`src/rtl/alu_pkg.sv`:
```
// alu_pkg -- definitions shared by the ALU sequential arithmetic blocks
// (restoring divider and shift-and-add multiplier).
//   ALU_WIDTH   : default operand width, so both blocks agree
//   alu_state_e : 3-bit FSM state encoding common to both blocks
package alu_pkg;

  localparam int ALU_WIDTH = 3;

  typedef enum logic [2:0] {
    ST_IDLE  = 3'd0,
    ST_CHECK = 3'd1,
    ST_ADD   = 3'd2,
    ST_SHIFT = 3'd3,
    ST_END   = 3'd4
  } alu_state_e;

endpackage

```
`src/rtl/init_edge.sv`:
```
// init_edge -- rising-edge detector for the init/done start handshake.
// Ports:
//   clk   in  system clock
//   rst_n in  synchronous active-low reset
//   init  in  start request level
//   start out one-cycle pulse when init goes low->high
// init_q resets to 1, so an init that is already high when reset is
// released does not start an operation; it must go low first.
module init_edge (
  input  logic clk,
  input  logic rst_n,
  input  logic init,
  output logic start
);

  logic init_q;
  logic init_d;

  // Next value of the init history flop: simply follow init.
  always_comb begin
    init_d = init;
  end

  // Init history register, reset high to suppress a start out of reset.
  always_ff @(posedge clk) begin
    if (!rst_n) begin
      init_q <= 1'b1;
    end else begin
      init_q <= init_d;
    end
  end

  assign start = init & ~init_q;

endmodule

```
`src/rtl/multiplicador.sv`:
```
// multiplicador -- sequential shift-and-add unsigned multiplier.
// One multiplier bit per CHECK/[ADD]/SHIFT pass; the product is held on PP
// with done=1 until the next accepted start.
// Ports:
//   clk   in  system clock (rising edge)
//   rst_n in  synchronous active-low reset
//   MD    in  multiplicand, sampled on the accept edge only
//   MR    in  multiplier, sampled on the accept edge only
//   init  in  start request, rising-edge triggered
//   PP    out 2*WIDTH-bit product (registered)
//   done  out result-valid flag (registered, sticky)
module multiplicador
  import alu_pkg::*;
#(
  parameter int WIDTH = ALU_WIDTH
) (
  input  logic               clk,
  input  logic               rst_n,
  input  logic [WIDTH-1:0]   MD,
  input  logic [WIDTH-1:0]   MR,
  input  logic               init,
  output logic [2*WIDTH-1:0] PP,
  output logic               done
);

  localparam int CNT_W = $clog2(WIDTH + 1);

  logic start;

  alu_state_e state_q, state_d;

  logic [2*WIDTH-1:0] md_q, md_d;
  logic [WIDTH-1:0]   mr_q, mr_d;
  logic [CNT_W-1:0]   count_q, count_d;
  logic [2*WIDTH-1:0] pp_q, pp_d;
  logic               done_q, done_d;

  init_edge u_init_edge (
    .clk   (clk),
    .rst_n (rst_n),
    .init  (init),
    .start (start)
  );

  // Next-state and datapath update; every register holds unless its state acts.
  always_comb begin
    state_d = state_q;
    md_d    = md_q;
    mr_d    = mr_q;
    count_d = count_q;
    pp_d    = pp_q;
    done_d  = done_q;

    case (state_q)
      ST_IDLE: begin
        // start is only honoured here; edges while busy are dropped.
        if (start) begin
          md_d    = {{WIDTH{1'b0}}, MD};
          mr_d    = MR;
          pp_d    = {(2*WIDTH){1'b0}};
          count_d = CNT_W'(WIDTH);
          done_d  = 1'b0;
          state_d = ST_CHECK;
        end else begin
          state_d = ST_IDLE;
        end
      end
      ST_CHECK: begin
        if (mr_q[0]) begin
          state_d = ST_ADD;
        end else begin
          state_d = ST_SHIFT;
        end
      end
      ST_ADD: begin
        // md_q is at most (2^WIDTH-1)<<(WIDTH-1); the sum cannot wrap.
        pp_d    = pp_q + md_q;
        state_d = ST_SHIFT;
      end
      ST_SHIFT: begin
        md_d    = md_q << 1;
        mr_d    = mr_q >> 1;
        count_d = count_q - CNT_W'(1);
        if (count_q == CNT_W'(1)) begin
          state_d = ST_END;
        end else begin
          state_d = ST_CHECK;
        end
      end
      ST_END: begin
        done_d  = 1'b1;
        state_d = ST_IDLE;
      end
      default: begin
        state_d = ST_IDLE;
      end
    endcase
  end

  // FSM state register.
  always_ff @(posedge clk) begin
    if (!rst_n) begin
      state_q <= ST_IDLE;
    end else begin
      state_q <= state_d;
    end
  end

  // Datapath and output registers.
  always_ff @(posedge clk) begin
    if (!rst_n) begin
      md_q    <= {(2*WIDTH){1'b0}};
      mr_q    <= {WIDTH{1'b0}};
      count_q <= {CNT_W{1'b0}};
      pp_q    <= {(2*WIDTH){1'b0}};
      done_q  <= 1'b0;
    end else begin
      md_q    <= md_d;
      mr_q    <= mr_d;
      count_q <= count_d;
      pp_q    <= pp_d;
      done_q  <= done_d;
    end
  end

  assign PP   = pp_q;
  assign done = done_q;

endmodule

```
`config.mk`:
```
export PLATFORM = asap7
export DESIGN_NAME = multiplicador
export DESIGN_NICKNAME = d
export VERILOG_FILES = /design/src/rtl/alu_pkg.sv /design/src/rtl/init_edge.sv /design/src/rtl/multiplicador.sv
export SDC_FILE = /design/constraint.sdc
export NUM_CORES = 1
export LEC_CHECK = 0
export BUFFER_PORTS_ARGS = -buffer_cell BUFx4_ASAP7_75t_R
export CAP_MARGIN = 20
export CELL_PAD_IN_SITES_DETAIL_PLACEMENT = 0
export CELL_PAD_IN_SITES_GLOBAL_PLACEMENT = 1
export CORE_UTILIZATION = 35
export CORNER = TC
export DETAILED_ROUTE_END_ITERATION = 16
export PLACE_DENSITY_LB_ADDON = 0.1
export SYNTH_ARGS = -nofsm -noshare
export SYNTH_HDL_FRONTEND = slang
export SYNTH_SLANG_ARGS = --single-unit
```
`constraint.sdc`:
```
# times in ps, capacitances in fF
create_clock -name clk -period 350 [get_ports clk]
set_input_delay 70 -clock clk [delete_from_list [all_inputs] [get_ports clk]]
set_output_delay 70 -clock clk [all_outputs]
set_load 1 [all_outputs]
```
# After elaboration in Yosys (flattened, before gate mapping)
# Index checks and enable logic that the tools add are counted.
[op_classes]
muxes = 14
eq_ne = 6
addsub = 2
bitwise = 2
reduce_logical = 7
[ops]
columns = ["operator", "count"]
rows = [
  ["$pmux 6 s2", 2],
  ["$mux 6", 2],
  ["$pmux 3 s4", 1],
  ["$add 6x6->6", 1],
  ["$eq 3x2->1 const B", 2],
  ["$mux 3", 2],
  ["$pmux 3 s2", 1],
  ["$reduce_and 2->1", 3],
  ["$reduce_bool 2->1", 3],
  ["$pmux 2 s2", 1],
  ["$eq 3x1->1 const B", 1],
  ["$eq 3x3->1 const B", 1],
  ["$logic_not 3->1", 1],
  ["$mux 1", 3],
  ["$eq 2x1->1 const B", 1],
  ["$mux 2", 1],
  ["$ne 2x2->1 const B", 1],
  ["$pmux 1 s2", 1],
  ["$sub 2x1->2 const B", 1],
  ["$and 1x1->1", 1],
  ["$not 1->1", 1],
]
[totals]
word_cells = 38
out_inout_bits = 7
reg_bits = 22
inputBits = 9

# Longest topological paths before layout
# Gate-level depths: netlist (run 1).
[logic_depth]
depth_word = 4
depth_mapped = 7
mapped_depth_nobuf = 7

# Cells and area by module
# Synthesis (run 1) repeated with hierarchy kept, for this count alone.
[unflattened]
hier_cells = 140
area_unflattened_um2 = 17.773
[modules_own_cells]
columns = ["mod", "seq_area_each_um2", "area_each_um2", "cells_per_inst", "n_inst"]
rows = [
  ["multiplicador", 6.124, 17.132, 136, 1],
  ["init_edge", 0.292, 0.642, 4, 1],
]

# Worst setup path after synthesis (run 1)
# Ideal clock, no wire load.
[synth_timing]
path_type = "reg-to-reg"
start = "reg md_q[1]"
end = "reg pp_q[4], in the netlist PP[4]"
period_less_slack_ps = 285.4
setup_ps = 20.0
path_stages_with_launch = 8
t_arrival_ps = 265.4
path_slack_ps = 64.6
n_path_buf = 0
t_required_ps = 330.0
path_cell_list = "DFFHQNx1 -> INVx1 -> FAx1 -> MAJx2 -> MAJx2 -> XOR2x2 -> AND3x1 -> OA31x2"
[synth_via]
elab_chain_len = 2
[synth_rtl]
columns = ["item", "line", "text"]
rows = [
  ["from (decl)", "multiplicador.sv:32", "logic [2*WIDTH-1:0] md_q, md_d;"],
  ["from (signal assigned)", "multiplicador.sv:112", "md_q <= {(2*WIDTH){1'b0}};"],
  ["from (signal assigned)", "multiplicador.sv:118", "md_q <= md_d;"],
  ["$add 6x6->6", "multiplicador.sv:77", "pp_d = pp_q + md_q;"],
  ["$pmux 6 s2", "multiplicador.sv:54", "case (state_q)"],
  ["to (signal assigned)", "multiplicador.sv:115", "pp_q <= {(2*WIDTH){1'b0}};"],
  ["to (signal assigned)", "multiplicador.sv:121", "pp_q <= pp_d;"],
  ["to (decl)", "multiplicador.sv:35", "logic [2*WIDTH-1:0] pp_q, pp_d;"],
]
# Every way passes these cells.
# A chain may end at the register's enable or synchronous reset.

# Worst setup path in the final report (run 1)
# Ends and elaborated chain as after synthesis.

==> results by group, run 1 <==
Status
  • Status: completed

Place
  • Port buffer count: 15
  • Post-DP HPWL: 243 um
  • Post-Place Setup Slack: approximately 56 ps
  • Placed Area: approximately 21 sq um
  • Routability cong.: 0.522

Yosys
  • Synthesized Nets: approximately 150
  • Library cells used by synthesis: 37
  • Simple-Gate Fraction of Synth Area: 26.2%
  • Sequential-to-total area share from yosys stat: 34.8%
  • Gate Count Post-Synth: 136
  • Post-synthesis adder-cell area fraction: 3.24%
  • Yosys warning total: 1
  • Area share of xor/xnor cells in the synthesized design: between 3 and 4%
  • Compound-gate portion of the synthesized area: 23.8%
  • Mapped Area: 18.5 sq um
  • #FFs+latches synth: 22
  • Largest family of logic cells by synthesized area: simple AND/OR/NAND/NOR gates
  • Avg Inst Size Synth: 0.136 sq um

Detailed routing
  • Vias per cell: 5.90
  • Iteration-0 DRC Markers: 6
  • DR vias: 1186
  • WL/cell: 1.62 um
  • Antenna-violating nets left: 0
  • 1st-pass router iterations: 3
  • Routed Wire Length: 325 um
  • DRC: 0

STA
  • Fmax: 3.38 GHz
  • Slew @ Worst Pin: 124 ps
  • Tcrit/Tclk final: 84.4%
  • Clock skew: 4.31 ps
  • Final-report max-slew violation count: 0
  • Final Critical Period: between 200 and 300 ps
  • PnR worst setup slack: 54.5 ps
  • Hold Fails Final Rpt: 0
  • Relative slew slack: 61.2%
  • RSZ-0062 raised after global routing: no
  • Final setup viols: 0
  • Setup TNS: 0 ps

Hold path
  • WHS Path Cells: 2
  • HP Start: init
  • Hold path endpoint: u_init_edge.init_q
  • Tightest Hold Check Type: in2reg

Power
  • Static Leak: about 20 nW
  • Max rail drop VDD: 1.61 mV
  • Power per cell area: 8310 nW/um^2

Cells and area
  • Fill cells: 273
  • Antenna fix cells: 0
  • Proportion of layout cells with a drive suffix above 1: 40.3%
  • Layout Nets: 160
  • Area Growth Syn to Fin: 14.3%
  • Design Area, Final: 21.1 sq um

Setup path
  • FF-to-FF End: PP[4]
  • Crit Path Class: reg2reg
  • Crit path largest cell delay: 72 ps
  • RR Startpoint: md_q[1]
  • Family with the most delay on the worst path: adder cells
  • Critical Path RT: between 300 and 400 ps
  • CP bufs+invs: 1
  • Crit Path Max Fanout: 4
  • Arrival time at the worst endpoint: 335 ps
  • Slowest stage cell, crit path: DFFHQNx1
  • Crit path cell chain: INVx1, FAx1, MAJx2, MAJx2, XOR2x2, AND3x1, OA31x2
  • CP startpoint kind: flop
  • Worst Setup End Kind: flop
  • Most frequent CP cell: MAJx2
  • R2R depth: 7
  • R2r setup slk: 55 ps

Die
  • FP Rows: 26
  • I/O pin cnt: 16
  • Initial core utilization: between 30% and 40%
  • Die area: 85.8 sq um
  • Die height: about 9 um
  • Die width: 9.26 um
  • Core area: 50.8 sq um

GRT
  • Vias in the first global route: 1112
  • Global-route wire length before repair: 534 um
  • Largest net degree at the start of global routing: 14
  • Total Routing Usage GR: a little under 5%
  • GRT overflow: 0

Clock network
  • Number of clock sinks: 22
  • Clock Latency Late Sink: 49 ps
  • Max Root-Sink Buffers: 2
  • Clk slew on worst S/H paths: 39 ps
  • Root buf cell: BUFx2
  • Setup bufs post-CTS: 0
  • Hold Buf Count CTS: 0
  • Resized Gates After CTS: 0
  • CTS Buf Count: 3
  • Htree depth: 1
  • CTS tree: done

Run
  • Max cap viols: 0
-- Yosys cell counts --
cell       n  area (sq um)
AO21x1     1        0.0875
INVx1     19         0.831
AOI21x1    8         0.933
OA31x2     2         0.437
NOR2x1     4         0.350
OR3x1      6         0.525
XOR2x2     2         0.321
NOR3x1     1         0.160
MAJx2      3         0.394
DFFHQNx1  22          6.42
OR4x2      1         0.117
AO221x2    3         0.481
FAx1       1         0.204
AO22x1     2         0.262
AND4x1     1         0.102
OAI22x1    1         0.146
AND2x2     6         0.525
AND4x2     1         0.117
XNOR2x2    2         0.321
NOR2x2     3         0.437
OA22x2     1         0.146
OR5x2      2         0.262
AO211x2    1         0.233
NAND2x1    4         0.350
AO221x1    2         0.292
OA21x2     6         0.612
OR2x2      2         0.175
OAI21x1    3         0.350
AOI211x1   1         0.175
BUFx3      3         0.262
AND3x1    13          1.14
BUFx6f     1         0.146
NAND2x2    1         0.146
BUFx2      1        0.0729
BUFx12f    1         0.262
OA211x2    2         0.233
AND2x4     3         0.437
-- report_power, final --
group          leakage, nW  internal (mW)  switching, mW
registers             4.85         0.0842        0.00860
clock network        0.341         0.0141         0.0238
logic                 14.2         0.0207         0.0239
total                 19.4          0.119         0.0563
-- flip-flops by register name, indices dropped and copies added (netlist names) --
name / count
PP: 6
count_q: 2
done: 1
md_q: 6
mr_q: 3
state_q: 3
u_init_edge.init_q: 1
-- placed cells by master (no fill, tap or decap), types with 2 or more instances in the layout --
master / count
BUFx2: 3
AND3x1: 13
AND2x4: 3
DFFHQNx1: 22
OA211x2: 2
OR2x2: 2
NOR2x2: 3
AO221x1: 2
OA31x2: 2
MAJx2: 3
OA21x2: 6
OR3x1: 6
AO221x2: 3
AOI21x1: 8
INVx1: 19
OAI21x1: 3
XNOR2x2: 2
OR5x2: 2
AO22x1: 2
XOR2x2: 2
AND2x2: 6
NOR2x1: 4
BUFx4: 15
NAND2x1: 4
-- worst max-delay path by stage --
stage,slack [ps],depth (start not counted),startpoint,end
4_1_cts,55,7,md_q[1],PP[4]
6_report,55,7,md_q[1],PP[4]
3_5_place_dp,56,7,md_q[1],PP[4]
5_1_grt,41,7,md_q[1],PP[4]
2_1_floorplan,65,7,md_q[1],PP[4]
3_3_place_gp,59,7,md_q[1],PP[4]
-- cell families after synthesis --
kind of cell,Yosys count
xor+xnor,4
compound gates,33
fa+ha+maj,4
simple gates,48
flops,22
buf+inv,25
-- per-stage QoR --
step	power (mW)	hold WS [ps]	utilization [%]	cells
after floorplan	0.139	50.7	-	136
after global placement	0.142	52.0	40.9	197
after detailed placement	0.141	52.8	40.9	197
after CTS	0.177	43.0	41.5	201
after global routing	0.182	41.9	41.5	201
final	0.175	45.3	41.5	201
-- final cells by class --
class / instances / area [sq um] / share of cell area [%]
inverter: 19 / 0.831 / 3.94
timing repair buffer: 15 / 1.53 / 7.26
multi-input combinational: 89 / 10.5 / 49.6
tap: 52 / 1.52 / 7.19
clock buffer: 4 / 0.335 / 1.59
sequential: 22 / 6.42 / 30.4
-- per-layer routing --
layer  up-vias  GRT usage, %  wire length [um]
M4          11          2.46                29
M6           0             0                 0
M1         494             -                 -
M2         630          10.0               129
M7           -             0                 0
M5           0          1.18                 7
M3          51          10.4               158
Power figures use the tool's default switching activity.
==> run 2, diff against run 1 <==
- clock period: 350 -> 290 ps (I/O delays scaled with it)
==> results by group, run 2 (synthesized netlist as in run 1, its figures left out) <==
Detailed routing
  • Iteration-0 DRC Markers: 3 (-3)
  • Antenna-violating nets left: 0 (unchanged)
  • 1st-pass router iterations: 2 (-1)
  • Routed Wire Length: 349 um (+7.4%)
  • WL M3: 177 um (+12%)
  • DR vias: 1258 (+6.1%)
  • M4 wire length: 17 um (-41%)
  • DRT M2 WL: 143 um (+11%)
  • Vias per cell: 6.02 (+2.0%)
  • WL/cell: 1.67 um (+3.3%)
  • DRC: 0 (unchanged)

Place
  • Routability cong.: 0.510 (-2.4%)
  • Port buffer count: 15 (unchanged)
  • Post-Place Setup Slack: 14.4 ps (-42.0 ps)
  • Post-DP HPWL: 263 um (+8.3%)

Setup path
  • Crit path cell chain: INVx1, FAx1, MAJx2, MAJx2, XOR2x2, AND3x1, OA31x2
  • Most frequent CP cell: MAJx2
  • Critical Path RT: 333 ps (-56 ps)
  • Crit Path Max Fanout: 2 (-2)
  • CP startpoint kind: flop
  • Worst Setup End Kind: flop
  • Arrival time at the worst endpoint: 317 ps (-18 ps)
  • Crit Path Class: reg2reg
  • Family with the most delay on the worst path: adder cells
  • Slowest stage cell, crit path: DFFHQNx1
  • Crit path largest cell delay: 61 ps (-11 ps)
  • CP bufs+invs: 1 (unchanged)

STA
  • Slew @ Worst Pin: 101 ps (-23.4 ps)
  • Clock skew: 4.21 ps (-0.105 ps)
  • Final setup viols: 0 (unchanged)
  • Relative slew slack: 68.6% (+7.3 points)
  • Setup TNS: 0 ps (unchanged)
  • Fmax: 3.66 GHz (+8.1%)
  • Hold Fails Final Rpt: 0 (unchanged)
  • Final Critical Period: 273 ps (-22.1 ps)
  • PnR worst setup slack: 16.6 ps (-37.9 ps)
  • Final-report max-slew violation count: 0 (unchanged)
  • Tcrit/Tclk final: 94.3% (+9.8 points)
  • RSZ-0062 raised after global routing: no

Clock network
  • Htree depth: 1 (unchanged)
  • Root buf cell: BUFx2
  • CTS tree: done
  • Setup bufs post-CTS: 0 (unchanged)
  • Hold Buf Count CTS: 0 (unchanged)
  • Clock Latency Late Sink: 50 ps (about the same)
  • CTS Buf Count: 3 (unchanged)
  • Max Root-Sink Buffers: 2 (unchanged)
  • Number of clock sinks: 22 (unchanged)
  • Resized Gates After CTS: 0 (unchanged)
  • Clk slew on worst S/H paths: 41 ps (+2 ps)

Die
  • Core area: 50.8 sq um (unchanged)
  • Die area: 85.8 sq um (unchanged)
  • Die height: 9.26 um (unchanged)
  • Initial core utilization: 36.3% (unchanged)
  • I/O pin cnt: 16 (unchanged)
  • FP Rows: 26 (unchanged)
  • Die width: 9.26 um (unchanged)

Cells and area
  • Proportion of layout cells with a drive suffix above 1: 43.3% (+3.0 points)
  • Antenna fix cells: 0 (unchanged)
  • Area Growth Syn to Fin: 18.1%
  • Fill cells: 277 (+1.5%)
  • Layout Nets: 168 (+5.0%)
  • Final core utilization: 42.9% (+1.4 points)
  • Commonest non-fill, non-tap cell in the layout: DFFHQNx1
  • Most frequent cells in the layout: DFFHQNx1 (22), INVx1 (19), BUFx4 (15), AND3x1 (13)

Run
  • Max cap viols: 0 (unchanged)

GRT
  • Total Routing Usage GR: 5.24% (+0.28 points)
  • GRT overflow: 0 (unchanged)
  • Largest net degree at the start of global routing: 14 (unchanged)
  • Global-route wire length before repair: 563 um (+5.4%)
  • Vias in the first global route: 1220 (+9.7%)

Power
  • Power per cell area: 9980 nW/um^2 (+20%)
  • Max rail drop VDD: 1.67 mV (+3.6%)
  • Static Leak: 20.9 nW (+7.6%)

Status
  • Status: completed

Hold path
  • Tightest Hold Check Type: in2reg
[run 2: cell types whose count changed in the layout (fill, tap and decap cells not counted), sizes merged]
cell / previous run / this run
BUF: 19 / 27
[run 2: area by class of cell]
cell class | instances | area (sq um) | area share [%]
clock buffer | 4 | 0.335 | 1.54
timing repair buffer | 23 | 2.23 | 10.2
inverter | 19 | 0.831 | 3.81
multi-input combinational | 89 | 10.5 | 48.0
tap | 52 | 1.52 | 6.96
sequential | 22 | 6.42 | 29.4
[run 2: where the power goes]
group	switching (mW)	leakage [nW]	internal (mW)	total (mW)
logic	0.0342	15.7	0.0281	0.0623
registers	0.00682	4.85	0.102	0.108
clock network	0.0298	0.341	0.0170	0.0468
total	0.0708	20.9	0.147	0.217
[run 2: metrics by stage]
| step | instance area, sq um | total power [mW] | hold slack (ps) | cells |
|---|---|---|---|---|
| 2_1_floorplan | 18.5 | 0.168 | 50.7 | 136 |
| 3_3_place_gp | 21.5 | 0.175 | 52.2 | 205 |
| 3_5_place_dp | 21.5 | 0.175 | 52.6 | 205 |
| 4_1_cts | 21.8 | 0.219 | 31.4 | 209 |
| 5_1_grt | 21.8 | 0.224 | 29.2 | 209 |
| 6_report | 21.8 | 0.217 | 31.7 | 209 |
[run 2: final timing paths]
check	start	to	slack, ps	cells after the start
max reg2reg	md_q[1]	PP[4]	17	7
min reg2reg	mr_q[1]	mr_q[1]	51	1
min	init	u_init_edge.init_q	32	2
max	md_q[1]	PP[4]	17	7
[run 2: layer usage]
metal / GRT usage [%] / vias to the layer above / share of wire [%]
M1: - / 510 / -
M2: 10.5 / 703 / 41
M3: 11.1 / 34 / 51
M4: 1.94 / 11 / 4.9
M5: 1.78 / 0 / 2.9
M6: 0 / 0 / 0
M7: 0 / - / 0
==> run 3, diff against run 2 <==
- CAP_MARGIN: 20 -> not set
- RECOVER_POWER: not set -> 25
- SETUP_SLACK_MARGIN: not set -> 15.0
==> results by group, run 3 (synthesized netlist as in run 1, its figures left out) <==
Power
  • Static Leak: 20.8 nW (-0.59%)
  • Power per cell area: 9590 nW/um^2 (-3.9%)
  • Max rail drop VDD: 1.62 mV (-3.4%)

Cells and area
  • Multi-input gate area: 10.4 sq um (-0.70%)
  • Fill cells: 271 (-2.2%)
  • Layout Nets: 169 (+0.60%)
  • Commonest non-fill, non-tap cell in the layout: DFFHQNx1
  • Non-Filler Instances: 209 (unchanged)
  • Most frequent cells in the layout: DFFHQNx1 (22), INVx1 (18), BUFx4 (14), AND3x1 (13)
  • Proportion of layout cells with a drive suffix above 1: 42.7% (-0.64 points)
  • Storage cell area: 6.42 sq um (unchanged)
  • Antenna fix cells: 0 (unchanged)
  • Area Growth Syn to Fin: 17.4%
  • Design Area, Final: 21.7 sq um (-0.60%)

Place
  • Post-DP HPWL: 263 um (about the same)
  • Placed Area: 21.5 sq um (+0.14%)
  • Placed insts: 205 (unchanged)
  • Routability cong.: 0.507 (-0.51%)
  • Port buffer count: 15 (unchanged)
  • Post-Place Setup Slack: 17.7 ps (+3.26 ps)

Clock network
  • Clock Latency Late Sink: 48 ps (-2 ps)
  • Clk slew on worst S/H paths: 38 ps (-3 ps)
  • CTS tree: done
  • CTS Buf Count: 3 (unchanged)
  • Resized Gates After CTS: 0 (unchanged)
  • Max Root-Sink Buffers: 2 (unchanged)
  • Htree depth: 1 (unchanged)
  • Root buf cell: BUFx2
  • Number of clock sinks: 22 (unchanged)

GRT
  • Vias in the first global route: 1204 (-1.3%)
  • Largest net degree at the start of global routing: 14 (unchanged)
  • GRT overflow: 0 (unchanged)
  • Total Routing Usage GR: 5.27% (+0.026 points)
  • Global-route wire length before repair: 575 um (+2.1%)

Hold path
  • Hold path endpoint: u_init_edge.init_q
  • Tightest Hold Check Type: in2reg
  • WHS Path Cells: 2 (unchanged)
  • HP Start: init

STA
  • RSZ-0062 raised after global routing: yes
  • Relative slew slack: 69.3% (+0.74 points)
  • Final setup viols: 0 (unchanged)
  • Final Critical Period: 272 ps (-0.884 ps)
  • Slew @ Worst Pin: 98.3 ps (-2.37 ps)
  • PnR worst setup slack: 17.5 ps (+0.884 ps)
  • Hold Fails Final Rpt: 0 (unchanged)
  • Tcrit/Tclk final: 94.0% (-0.30 points)
  • Fmax: 3.67 GHz (+0.32%)
  • Final-report max-slew violation count: 0 (unchanged)
  • Hold WS: 34.1 ps (+2.35 ps)
  • Setup TNS: 0 ps (unchanged)
  • Clock skew: 3.86 ps (-0.354 ps)

Die
  • Core area: 50.8 sq um (unchanged)
  • FP Rows: 26 (unchanged)
  • Initial core utilization: 36.3% (unchanged)
  • I/O pin cnt: 16 (unchanged)
  • Die width: 9.26 um (unchanged)
  • Die height: 9.26 um (unchanged)
  • Die area: 85.8 sq um (unchanged)

Setup path
  • Arrival time at the worst endpoint: 313 ps (-4 ps)
  • Crit Path Max Fanout: 2 (unchanged)
  • CP startpoint kind: flop
  • FF-to-FF End: PP[4]
  • Crit path largest cell delay: 60 ps (about the same)
  • Crit Path Class: reg2reg
  • Critical Path RT: 331 ps (-3 ps)
  • RR Startpoint: PP[1]
  • R2r setup slk: 18 ps (about the same)
  • Most frequent CP cell: MAJx2
  • Slowest stage cell, crit path: DFFHQNx1
  • R2R depth: 7 (unchanged)
  • Worst Setup End Kind: flop
  • Crit path cell chain: INVx1, FAx1, MAJx2, MAJx2, XOR2x2, AND3x1, OA31x2

Detailed routing
  • Antenna-violating nets left: 0 (unchanged)
  • Iteration-0 DRC Markers: 27 (+24)
  • DR vias: 1256 (-0.16%)
  • DRC: 0 (unchanged)
  • Routed Wire Length: 348 um (-0.29%)
  • 1st-pass router iterations: 2 (unchanged)
  • WL/cell: 1.67 um (-0.29%)
  • Vias per cell: 6.01 (-0.16%)

Run
  • Max cap viols: 0 (unchanged)

Status
  • Status: completed
==> run 3: cell types whose count changed in the layout (fill, tap and decap cells not counted) <==
cell / delta
BUFx4f: -1
INVx1: -1
NAND2x2: -1
BUFx4: -1
NAND2x1: +1
AND4x2: -1
INVx2: +1
AND4x1: +1
BUFx2: +2
==> run 3: worst max path at each step <==
stage             from  endpoint  slack (ps)
2_1_floorplan  md_q[0]     PP[4]          12
3_3_place_gp     PP[0]     PP[4]          21
3_5_place_dp     PP[0]     PP[4]          18
4_1_cts          PP[0]     PP[4]          19
5_1_grt          PP[1]     PP[4]           7
6_report         PP[1]     PP[4]          18
==> run 3: layer usage <==
metal	wire [um]	track usage, %	up-vias
M5	8	1.63	0
M2	146	11.5	695
M3	173	10.7	39
M1	-	-	511
M4	19	1.70	11
M7	0	0	-
M6	0	0	0
==> run 3: per-stage QoR <==
| stage | util, % | total power [mW] |
|---|---|---|
| finish | 42.7 | 0.208 |
| global route | 42.7 | 0.215 |
| CTS | 42.7 | 0.210 |
| detailed placement | 42.3 | 0.175 |
| global placement | 42.3 | 0.175 |
| floorplan | - | 0.168 |
==> run 3: power by group <==
part / switching (mW) / internal, mW
clock network: 0.0273 / 0.0109
registers: 0.00679 / 0.102
logic: 0.0338 / 0.0273
==> run 3: worst max-delay path: cells and delay by family, from the launching register on <==
kind / cells / cell delay [ps]
XOR/XNOR: 1 / 35
adder cells (fa/ha/maj): 3 / 93
buffers and inverters: 1 / 22
AO/OA/AOI/OAI: 1 / 29
AND/OR/NAND/NOR: 1 / 26
flip-flops: 1 / 60
==> run 3: repair_timing <==
item                                    4_1_cts  5_1_grt
hold buffers                                  0        0
endpoints found under the setup margin        0        1
setup buffers                                 0        1
==> run 3: final cells by class <==
type,instances,share of cell area (%)
multi-input cells,89,48.0
flip-flops and latches,22,29.6
repair buffers,24,10.5
well taps,52,7.00
inverters,19,3.90
clock buffers,3,1.01
